[config.mk]
export PLATFORM = ihp-sg13g2
export DESIGN_NAME = mult_arbiter
export DESIGN_NICKNAME = d
export VERILOG_FILES = /design/src/rtl/mult_arbiter.sv
export SDC_FILE = /design/constraint.sdc
export NUM_CORES = 1
export LEC_CHECK = 0
export BUFFER_PORTS_ARGS = -buffer_cell sg13g2_buf_2
export CAP_MARGIN = 5
export CORE_MARGIN = 24
export CORE_UTILIZATION = 35
export CTS_CLUSTER_DIAMETER = 150
export DETAILED_ROUTE_END_ITERATION = 10
export PLACE_DENSITY_LB_ADDON = 0.08
export SLEW_MARGIN = 25
export SYNTH_ARGS = -nofsm -noshare
export SYNTH_HDL_FRONTEND = slang
export SYNTH_SLANG_ARGS = --single-unit
[constraint.sdc]
create_clock -name clk -period 1.6 [get_ports clk]
set_clock_uncertainty 0.2 [all_clocks]
set_input_delay 0.48 -clock clk [delete_from_list [all_inputs] [get_ports clk]]
set_output_delay 0.48 -clock clk [all_outputs]
set_load 0.1 [all_outputs]
[src/rtl/mult_arbiter.sv]
// -----------------------------------------------------------------------------
// mult_arbiter
//   Arbitrates two requesters onto one shared Booth multiplier. A winner's
//   operands are latched and presented to the multiplier, one start strobe is
//   issued, the product is captured into the winner's result register on
//   completion, and a one-cycle valid pulse is returned to that requester.
//
// Configuration macro:
//   MULT_ARB_RR_EN  defined   : round-robin arbitration. On a tie, the
//                               requester not granted last wins.
//                   undefined : fixed priority. Requester 0 wins ties.
//
// Ports:
//   clk        in   system clock, rising edge
//   rst        in   asynchronous reset, active low
//   req0/req1  in   request, held high until ack
//   a0,b0      in   requester 0 operands (signed, WIDTH bits)
//   a1,b1      in   requester 1 operands (signed, WIDTH bits)
//   ack0/ack1  out  one-cycle accept pulse, issued in the IDLE grant cycle
//   res0/res1  out  last product delivered to each requester (2*WIDTH bits)
//   vld0/vld1  out  one-cycle pulse: matching res was just updated
//   busy       out  FSM is not in IDLE
//   mul_start  out  start strobe to the multiplier
//   mul_x/y    out  multiplier operands, changed only in the grant cycle
//   mul_ready  in   multiplier idle flag
//   mul_done   in   one-cycle multiplier completion pulse
//   mul_p      in   multiplier product, valid with mul_done
// -----------------------------------------------------------------------------
module mult_arbiter #(
    parameter int WIDTH = 8
) (
    input  logic               clk,
    input  logic               rst,
    input  logic               req0,
    input  logic               req1,
    input  logic [WIDTH-1:0]   a0,
    input  logic [WIDTH-1:0]   b0,
    input  logic [WIDTH-1:0]   a1,
    input  logic [WIDTH-1:0]   b1,
    output logic               ack0,
    output logic               ack1,
    output logic [2*WIDTH-1:0] res0,
    output logic [2*WIDTH-1:0] res1,
    output logic               vld0,
    output logic               vld1,
    output logic               busy,
    output logic               mul_start,
    output logic [WIDTH-1:0]   mul_x,
    output logic [WIDTH-1:0]   mul_y,
    input  logic               mul_ready,
    input  logic               mul_done,
    input  logic [2*WIDTH-1:0] mul_p
);

    typedef enum logic [1:0] {
        IDLE  = 2'd0,
        ISSUE = 2'd1,
        WAIT  = 2'd2,
        RESP  = 2'd3
    } state_t;

    state_t state, next_state;
    logic   owner;   // requester that owns the operation in flight
    logic   grant;   // a grant happens in this cycle
    logic   win;     // requester selected if grant is high

`ifdef MULT_ARB_RR_EN
    logic   last_win;   // requester granted most recently
`endif

    // Gating with rst keeps ack low while reset is held even though ack is
    // decoded combinationally from the request lines.
    assign grant = (state == IDLE) && mul_ready && (req0 || req1) && rst;
    assign busy  = (state != IDLE);

    always_comb begin
        win = 1'b0;
`ifdef MULT_ARB_RR_EN
        if (req0 && req1) begin
            win = ~last_win;
        end else begin
            win = req1;
        end
`else
        win = req1 && !req0;
`endif
    end

    // NOTE: the state register uses non-blocking assignments so every flop
    // samples pre-edge values; combinational blocks use blocking ones.
    always_ff @(posedge clk or negedge rst) begin
        if (!rst) begin
            state <= IDLE;
        end else begin
            state <= next_state;
        end
    end

    // NOTE: every output of this block gets a default first, so no path
    // through the case leaves a signal unassigned and no latch is inferred.
    always_comb begin
        next_state = state;
        ack0       = 1'b0;
        ack1       = 1'b0;
        mul_start  = 1'b0;
        vld0       = 1'b0;
        vld1       = 1'b0;
        case (state)
            IDLE: begin
                if (grant) begin
                    ack0       = ~win;
                    ack1       = win;
                    next_state = ISSUE;
                end
            end
            ISSUE: begin
                mul_start  = 1'b1;
                next_state = WAIT;
            end
            WAIT: begin
                if (mul_done) begin
                    next_state = RESP;
                end
            end
            RESP: begin
                vld0       = ~owner;
                vld1       = owner;
                next_state = IDLE;
            end
            default: next_state = IDLE;
        endcase
    end

    // Operand latch, ownership and result capture. mul_done outside WAIT is
    // deliberately ignored.
    always_ff @(posedge clk or negedge rst) begin
        if (!rst) begin
            mul_x    <= '0;
            mul_y    <= '0;
            owner    <= 1'b0;
            res0     <= '0;
            res1     <= '0;
`ifdef MULT_ARB_RR_EN
            last_win <= 1'b1;
`endif
        end else begin
            if (grant) begin
                mul_x    <= win ? a1 : a0;
                mul_y    <= win ? b1 : b0;
                owner    <= win;
`ifdef MULT_ARB_RR_EN
                last_win <= win;
`endif
            end
            if (state == WAIT && mul_done) begin
                if (owner) begin
                    res1 <= mul_p;
                end else begin
                    res0 <= mul_p;
                end
            end
        end
    end

endmodule
# Word-level counts from Yosys, hierarchy flattened
# Index checks and enable logic that the tools add are counted.
# op_classes
n_addsub	0
mul	0
div	0
magnitude_cmp	0
n_eq_ne	5
shifts	0
n_mux	12
n_bitwise	2
n_reduce_logical	12
# op_table
operator	n
$mux 8	2
$pmux 2 s4	1
$mux 1	7
$reduce_and 2->1	3
$logic_and 1x1->1	5
$eq 2x2->1 const B	2
$mux 2	2
$ne 2x2->1 const B	2
$eq 2x1->1 const B	1
$logic_not 2->1	1
$not 1->1	2
$reduce_bool 2->1	1
$logic_not 1->1	1
$logic_or 1x1->1	1
# totals
ff_bits	51
latchBits	0
mem_bits_rw	0
romBits	0
in_bits	54
output_inout_bits	54
elab_cells	37
memories	0

# Longest topological paths before layout
# Gate-level depths: netlist (run 1).
# logic_depth
depth_word	6
mapped_depth	5
mapped_depth_nobuf	3

# Least setup slack after synthesis (run 1)
# Ideal clock, no wire load.
# synth_path
path_kind	input-to-output
from	in req1
to	out ack1
arrival_time_ns	1.225
required_time_ns	0.920
slack_ns	-0.305
stages	4
n_path_buf	2
cell_sequence	nor2b_1 -> buf_2 -> buf_2 -> and2_1
# synth_between
elab_chain_len	5
elab_cells_between_ends	6
cone_classes	2 x mux; 4 x reduce/logical
# synth_rtl
item	line	text
start, declared	35	input logic req1,
$logic_or 1x1->1	73	assign grant = (state == IDLE) && mul_ready && (req0 || req1) && rst;
$logic_and 1x1->1 (2 in a row)	73	
$mux 1 (*)	110	if (grant) begin
$mux 1 (*)	108	case (state)
end, declared	41	output logic ack1,
# Every way passes the cells marked *; elsewhere a longest branch is shown, timed or not.

# Worst setup path in the final report (run 1)
# layout_path
from	in rst
to	out ack0
# layout_between
elab_chain_len	3
# layout_rtl
item	line	text
start, declared	33	input logic rst,
$logic_and 1x1->1	73	
$mux 1	110	
$mux 1	108	
end, declared	40	output logic ack0,
# No other way between the ends.

==> flow_metrics.tcl, run 1 <==
set metrics [dict create \
    crit_fanout 3 \
    use_metal4_pct 0 \
    p_leak_nw 382 \
    cap_violations 0 \
    grt_usage_pct 5.27 \
    path_clk_slew_ns 0.05 \
    holdWs_ns 0.119 \
    global_route.usage.metal3_pct 9.26 \
    register_area_um2 2500 \
    critPathArrivalTime_ns 0.92 \
    slew_violations 0 \
    worst_slew_pin_slew_ns 0.235 \
    use_metal2_pct 12.1 \
    overflow 0 \
    final_cell_mix "buf_2, mux2_1, dfrbpq_1" \
    synth.ff_latch_count 51 \
    slew_headroom_pct 90.6 \
    ios 108 \
    clockBufferDepth 2 \
    area_growth_pct 34.7 \
    n_antenna_cell 0 \
    routedWlPerCell_um 31.9 \
    place_congestion 0.570 \
    insertion_delay_ns 0.23 \
    syn_avg_cell_area_um2 28.3 \
    cts-htree-levels 3 \
    yosysTopAreaCellShare_pct 62.5 \
    grt_pass1_wl_um 13400 \
    cp-end-kind "primary output" \
    cts_hold_buffers 0 \
    antenna_found_initial 0 \
    antenna_left 0 \
    rsz0062_at_grt "yes" \
    drive_gt1_share_pct 51.4 \
    status "complete, no violations" \
    cts-root-buf "buf_4" \
    top_usage_layer "Metal2" \
    powerDensity_nw_per_um2 1260 \
    synth.net_count 195 \
    multi_input_area_um2 1380 \
    initialDrtViolationCount 48 \
    dr.pass1.iters 4 \
    initial_core_util_pct 36.7 \
    core_um2 10900 \
    routed_wl_um 9130 \
    synthTopCellsByArea "dfrbpq_1, mux2_1, mux2_2" \
    fanout_violations 0 \
    ys_seq_area_share_pct 62.5 \
    synth_cell_types 17 \
    die_h_um 155 \
    cts_sinks 51 \
    synth.largest_area_cell "dfrbpq_1" \
    ys_warn_count 1 \
    cts_tree "built" \
    num_rows 27 \
    routed_via_density 5.34 \
    final_common_cell "buf_2" \
    period_share_pct 99.8 \
    setup_viol 0 \
    cp.required_ns 0.92 \
    dieWidth_um 155 \
    hold_path.class "reg2reg" \
    grt_pass1_vias 1770 \
    max_freq_mhz 626 \
    routed-via-count 1527 \
    hpwl_um 7610 \
    drc 0 \
    die_area_um2 24000 \
    fin_nets 337 \
    n_tap_cell 0 \
    fin_util_pct 49.5 \
    finalCriticalPeriod_ns 1.60 \
    cts_buffers 9 \
    synthCells 141 \
    cp-start-kind "primary input" \
    port-buffer-count 107 \
    grt_max_degree 9 \
    finalHoldViolations 0 \
    syn-cell-area_um2 4000 \
    fillers 621 \
    ir_drop_v 0.00782 \
    critPathKind "in2out" \
]
timing repair:
| item | CTS | global route |
|---|---|---|
| setup endpoints to repair | 3 | 4 |
| gates resized for setup | 3 | 2 |
| setup buffers | 4 | 0 |
| endpoints found under the hold margin | 0 | 0 |
| pin swaps | 0 | 2 |
kinds of logic after synthesis:
| family | after synthesis | synth area share (%) |
|---|---|---|
| buffers and inverters | 9 | 3.22 |
| DFF | 51 | 62.5 |
| and+or+nand+nor | 15 | 4.00 |
| AOI/OAI and AO/OA | 1 | 0.272 |
| muxes | 64 | 29.6 |
| xor gates and xnor gates | 1 | 0.363 |
registers in the layout, summed over array words and instances (netlist names):
signal,flops
mul_x,8
state,2
res1,16
owner,1
mul_y,8
res0,16
worst max-delay path: stages:
cell	delay, ns
buf_2	0.07
and3_1	0.14
and2_2	0.13
buf_16	0.09
cell type report:
type	instances	area share (%)
clock inverter	5	0.506
sequential	51	46.5
timing repair buffer	137	24.6
multi-input combinational	81	25.6
inverter	3	0.303
clock buffer	9	2.43
path summary, 6_finish.rpt:
path	start	end	slack, ns	cells past startpoint
setup / recovery	rst	ack0	0.004	4
setup reg to reg	state[1]	res0[5]	0.34	5
hold reg to reg	res0[15]	res0[15]	0.12	1
hold / removal	res0[15]	res0[15]	0.12	1
min in group asynchronous	rst	mul_x[2]	0.37	2
max in group asynchronous	rst	res0[4]	0.40	4
report_power, final:
part           internal, W  total (W)  switching, W
registers          0.00260    0.00280      0.000207
logic             0.000894    0.00350       0.00261
clock network     0.000217   0.000491      0.000274
synth_stat cells:
cell type / number
a22oi_1: 1
and2_1: 2
and3_1: 3
and4_1: 1
buf_2: 2
buf_8: 4
dfrbpq_1: 51
inv_1: 3
mux2_1: 52
mux2_2: 12
nand3b_1: 1
nand4_1: 1
nor2_1: 1
nor2_2: 2
nor2b_1: 2
or2_1: 2
xor2_1: 1
layer usage:
layer	routed length, um	part of all wire (%)
Metal2	4630	51
Metal3	4490	49
Metal4	14	0.15
Metal5	0	0
stage by stage:
stage               setup TNS (ns)  std cells  power (W)  setup slack (ns)  area, um^2
floorplan                  -0.0648        141    0.00559           -0.0648        4050
CTS                              0        286    0.00686            0.0156        5370
global placement                 0        268    0.00632            0.0249        5170
finish                           0        286    0.00680           0.00378        5380
detailed placement               0        268    0.00633            0.0138        5170
global route               -0.0628        286    0.00706           -0.0318        5380
(Power assumes the default switching activity.)
==> inputs of run 2 (changes only) <==
==> constraint.sdc (replaced) <==
create_clock -name clk -period 1.6 [get_ports clk]
set_clock_uncertainty 0.2 [all_clocks]
set_input_delay 0.16 -clock clk [delete_from_list [all_inputs] [get_ports clk]]
set_output_delay 0.16 -clock clk [all_outputs]
set_load 0.1 [all_outputs]
==> run 2 against run 1 <==
Compared with the run above:
- global-route usage rose by 0.37 points
- total power is 0.27% higher
- sequential cell count stayed put
- critical path depth is the same
- utilization up 5.7 points
==> flow_metrics.tcl, run 2 (synthesized netlist as in run 1, its figures left out) <==
set metrics [dict create \
    routed-via-count 1622 \
    cts-root-buf "buf_4" \
    fin_nets 371 \
    clockBufferDepth 2 \
    initialDrtViolationCount 65 \
    rsz0062_at_grt "no" \
    dr.pass1.iters 4 \
    grt_pass1_vias 1919 \
    cap_violations 0 \
    whs_path_depth 3 \
    die_h_um 155 \
    setup_tns_ns 0 \
    die_area_um2 24000 \
    drive_gt1_share_pct 41.3 \
    initial_core_util_pct 36.7 \
    cts_sinks 51 \
    cts_buffers 9 \
    finalCriticalPeriod_ns 1.41 \
    p_leak_nw 360 \
    reg2reg_depth 4 \
    port-buffer-count 107 \
    dp.cells 258 \
    routed_via_density 5.07 \
    finalHoldViolations 0 \
    final_common_cell "buf_2" \
    slew_violations 0 \
    overflow 0 \
    place_congestion 0.589 \
    crit_fanout 6 \
    critPathArrivalTime_ns 1.05 \
    grt_usage_pct 5.64 \
    cts-htree-levels 3 \
    fin_cells 320 \
    cp-end-kind "primary output" \
    ios 108 \
    path_clk_slew_ns 0.05 \
    routedWlPerCell_um 30.0 \
    grt_max_degree 9 \
    top_regs "res0: 16 flops, res1: 16 flops" \
    area_growth_pct 50.1 \
    slew_headroom_pct 90.0 \
    fanout_violations 0 \
    hold_path.class "in2reg" \
    cp-start-kind "flip-flop" \
    antenna_left 0 \
    status "complete, no violations" \
    critPathKind "reg2out" \
    powerDensity_nw_per_um2 1140 \
    grt_pass1_wl_um 14300 \
    insertion_delay_ns 0.23 \
    n_tap_cell 0 \
    setup_viol 0 \
    dieWidth_um 155 \
    antenna_found_initial 0 \
    cts_tree "built" \
    cp.required_ns 1.24 \
    hpwl_um 7320 \
    drc 0 \
    period_share_pct 88.4 \
    worst_slew_pin_slew_ns 0.251 \
    n_antenna_cell 0 \
    ir_drop_v 0.00901 \
    core_um2 10900 \
    routed_wl_um 9610 \
    max_freq_mhz 707 \
    final_cell_mix "buf_2, mux2_1, dfrbpq_1" \
    num_rows 27 \
    cts_resized 0 \
]
[run 2: final cells by class]
cell class                 instances  area (um^2)
clock buffer                       9          131
timing repair buffer             171         1960
inverter                           3         16.3
clock inverter                     5         27.2
multi-input combinational         81         1370
fill                             565         4880
sequential                        51         2500
[run 2: path summary, 6_finish.rpt]
kind	startpoint	endpoint	slack, ns
max reg2reg	state[1]	res0[8]	0.24
min reg2reg	mul_x[6]	mul_x[6]	0.12
max in group asynchronous	rst	res0[15]	0.24
max	state[1]	ack1	0.19
min in group asynchronous	rst	mul_y[0]	0.30
min	a0[1]	mul_x[1]	0.02
[run 2: metrics by stage]
stage	util [%]	hold slack [ns]	power, W	worst slack [ns]	instance area [um^2]
after global placement	46.5	0.109	0.00629	0.249	5060
after floorplan	-	0.0388	0.00558	0.335	4000
after global routing	55.2	0.00180	0.00709	0.0650	6000
final	55.2	0.0155	0.00682	0.186	6000
after CTS	54.9	0.000121	0.00688	0.174	5970
after detailed placement	46.5	0.108	0.00630	0.229	5060
[run 2: worst max-delay path: stages, from the launching register on]
cell      delay (ns)
dfrbpq_1        0.22
nor2_1          0.16
and3_1          0.19
and2_1          0.14
buf_16          0.11
[run 2: what timing repair did]
item	in CTS	in global routing
hold buffers	46	2
endpoints found under the hold margin	49	2
setup buffers	0	0
[run 2: routing by layer]
layer	wire, um	global-route usage, %	vias to the layer above
Metal3	4730	9.88	7
Metal2	4810	13.0	716
Metal4	70	0	0
Metal5	0	0	-
Metal1	-	-	899
[run 2: power by group]
group	internal (W)	switching, W
combinational	0.000929	0.00259
clock	0.000217	0.000272
sequential	0.00259	0.000217
==> inputs of run 3 (changes only) <==
--- a/config.mk
+++ b/config.mk
@@ -8,7 +8,7 @@
 export BUFFER_PORTS_ARGS = -buffer_cell sg13g2_buf_2
 export CAP_MARGIN = 5
 export CORE_MARGIN = 24
-export CORE_UTILIZATION = 35
+export CORE_UTILIZATION = 48
 export CTS_CLUSTER_DIAMETER = 150
 export DETAILED_ROUTE_END_ITERATION = 10
 export PLACE_DENSITY_LB_ADDON = 0.08
==> run 3 against run 2 <==
Compared with the run above:
- clock power down 3%
- sequential share of layout area increased by 2.3 points
- combinational power is essentially flat
- largest cell class unchanged
- first-iteration DRC count is 1.5% lower
- sequential power barely moved
- worst setup slack worse by 0.11 ns
- non-clock buffer count fell by 19
- final area fell by 5.3%
==> flow_metrics.tcl, run 3 (synthesized netlist as in run 1, its figures left out) <==
set metrics [dict create \
    antenna_left 0 \
    crit_family "buffers and inverters" \
    max_stage_delay_ns 0.35 \
    total_power_w 0.00677 \
    r2r_start "state[1]" \
    dp.cells 258 \
    dieWidth_um 139 \
    core_um2 7930 \
    insertion_delay_ns 0.22 \
    worst_slew_pin_slew_ns 0.237 \
    finalHoldViolations 0 \
    setup_viol 0 \
    max_freq_mhz 654 \
    grt_pass1_vias 1737 \
    period_share_pct 95.5 \
    grt_pass1_wl_um 12600 \
    internal-power_w 0.00370 \
    num_rows 23 \
    fin_cells 301 \
    crit_fanout 8 \
    rsz0062_at_grt "no" \
    n_antenna_cell 0 \
    cp-end-kind "primary output" \
    reg2reg_depth 4 \
    setup_tns_ns 0 \
    worstSetupEndpoint "ack1" \
    power.share.clock_pct 7.0 \
    cts-htree-levels 3 \
    path_cells "dlygate4sd3_1, buf_2, buf_4, and3_1, and2_1, buf_16" \
    die_h_um 139 \
    metal2_length_um 4990 \
    register_area_um2 2500 \
    finalCriticalPeriod_ns 1.53 \
    p_leak_nw 196 \
    cap_violations 0 \
    final_cell_mix "buf_2, mux2_1, dfrbpq_1" \
    clockBufferDepth 2 \
    dr.pass1.iters 4 \
    slew_headroom_pct 90.5 \
    n_tap_cell 0 \
    slew_violations 0 \
    switchingPower_w 0.00307 \
    fillers 323 \
    critPathKind "in2out" \
    initial_core_util_pct 50.4 \
    top_regs "res0: 16 flops, res1: 16 flops" \
    cts-root-buf "buf_4" \
    combPwrFrac_pct 51.5 \
    cp.buffers_inverters 4 \
    dr_wl_metal4_um 7 \
    powerDensity_nw_per_um2 1190 \
    ios 108 \
    p_sw_share_pct 45.3 \
    cts_buffers 9 \
    reg2reg_slack_ns 0.20 \
    hpwl_um 7210 \
    status "complete, no violations" \
    grt_usage_pct 6.08 \
    multi_input_area_um2 1370 \
    startpoint "rst" \
    place_congestion 0.596 \
    routed-wl-metal3_um 4010 \
    hold_path.class "in2reg" \
    routed_via_density 5.12 \
    routedWlPerCell_um 30.0 \
    timing.rr.end "res0[14]" \
    grt_max_degree 9 \
    fin_nets 352 \
    port-buffer-count 107 \
    routed-via-count 1541 \
    crit_cells 6 \
    cp-start-kind "primary input" \
    overflow 0 \
    cts_sinks 51 \
    cts_tree "built" \
    ir_drop_v 0.00671 \
    path_clk_slew_ns 0.05 \
    initialDrtViolationCount 64 \
    cp.required_ns 1.24 \
    drc 0 \
    fanout_violations 0 \
    final_common_cell "buf_2" \
    sequentialPowerShare_pct 41.4 \
    routed_wl_um 9020 \
    drive_gt1_share_pct 43.9 \
    die_area_um2 19400 \
    critPathArrivalTime_ns 1.17 \
    area_growth_pct 42.2 \
    antenna_found_initial 0 \
    slowest_stage "dlygate4sd3_1" \
]
## run 3: cell types whose count changed in the layout (fill, tap and decap cells not counted)
cell and delta:
buf_2 +1, buf_4 -1, dlygate4sd3_1 -19
## run 3: stage by stage
step	utilization, %	area (um^2)	setup slack (ns)	hold WS [ns]
2_1_floorplan	-	4000	0.335	0.0388
3_3_place_gp	63.6	5050	0.257	0.104
3_5_place_dp	63.6	5050	0.201	0.110
4_1_cts	69.7	5530	0.0373	0.00164
5_1_grt	71.7	5680	0.0177	0.00256
6_report	71.7	5680	0.0713	0.0125
## run 3: worst register-to-register path: stages, from the launching register on
cell and delay (ns):
dfrbpq_1 0.24, nand3b_1 0.18, nor2_2 0.24, buf_1 0.22, mux2_1 0.20
## run 3: cell type report
class	instances	share of cell area, %
Multi-Input combinational cell	81	24.1
Clock inverter	5	0.479
Sequential cell	51	44.0
Timing Repair Buffer	152	28.9
Inverter	3	0.287
Clock buffer	9	2.30
## run 3: power by group through the flow
stage	logic, W	clock network [W]	registers, W
after floorplan	0.000741	0	0.00484
after global placement	0.00343	0	0.00283
after detailed placement	0.00346	0	0.00284
after CTS	0.00350	0.000499	0.00282
after global routing	0.00361	0.000543	0.00286
final	0.00349	0.000475	0.00281
## run 3: worst min path at each step
stage | from | end | cells after the start | slack (ns)
2_1_floorplan | req0 | owner | 1 | 0.04
3_3_place_gp | state[1] | state[1] | 1 | 0.10
3_5_place_dp | mul_x[5] | mul_x[5] | 1 | 0.11
4_1_cts | b1[1] | mul_y[1] | 3 | 0.002
5_1_grt | b1[7] | mul_y[7] | 3 | 0.003
6_report | b1[7] | mul_y[7] | 3 | 0.01
## run 3: timing repair
item                                   CTS  global route
setup endpoints to repair                0             2
endpoints found under the hold margin   37             5
setup buffers                            0             0
hold buffers                            20             9
gates resized for setup                  0             1
## run 3: per-layer routing
layer / vias up / part of all wire [%] / GRT usage (%)
Metal3: 2 / 45 / 9.85
Metal1: 860 / - / -
Metal4: 0 / 0.078 / 0
Metal2: 679 / 55 / 15.1
Metal5: - / 0 / 0
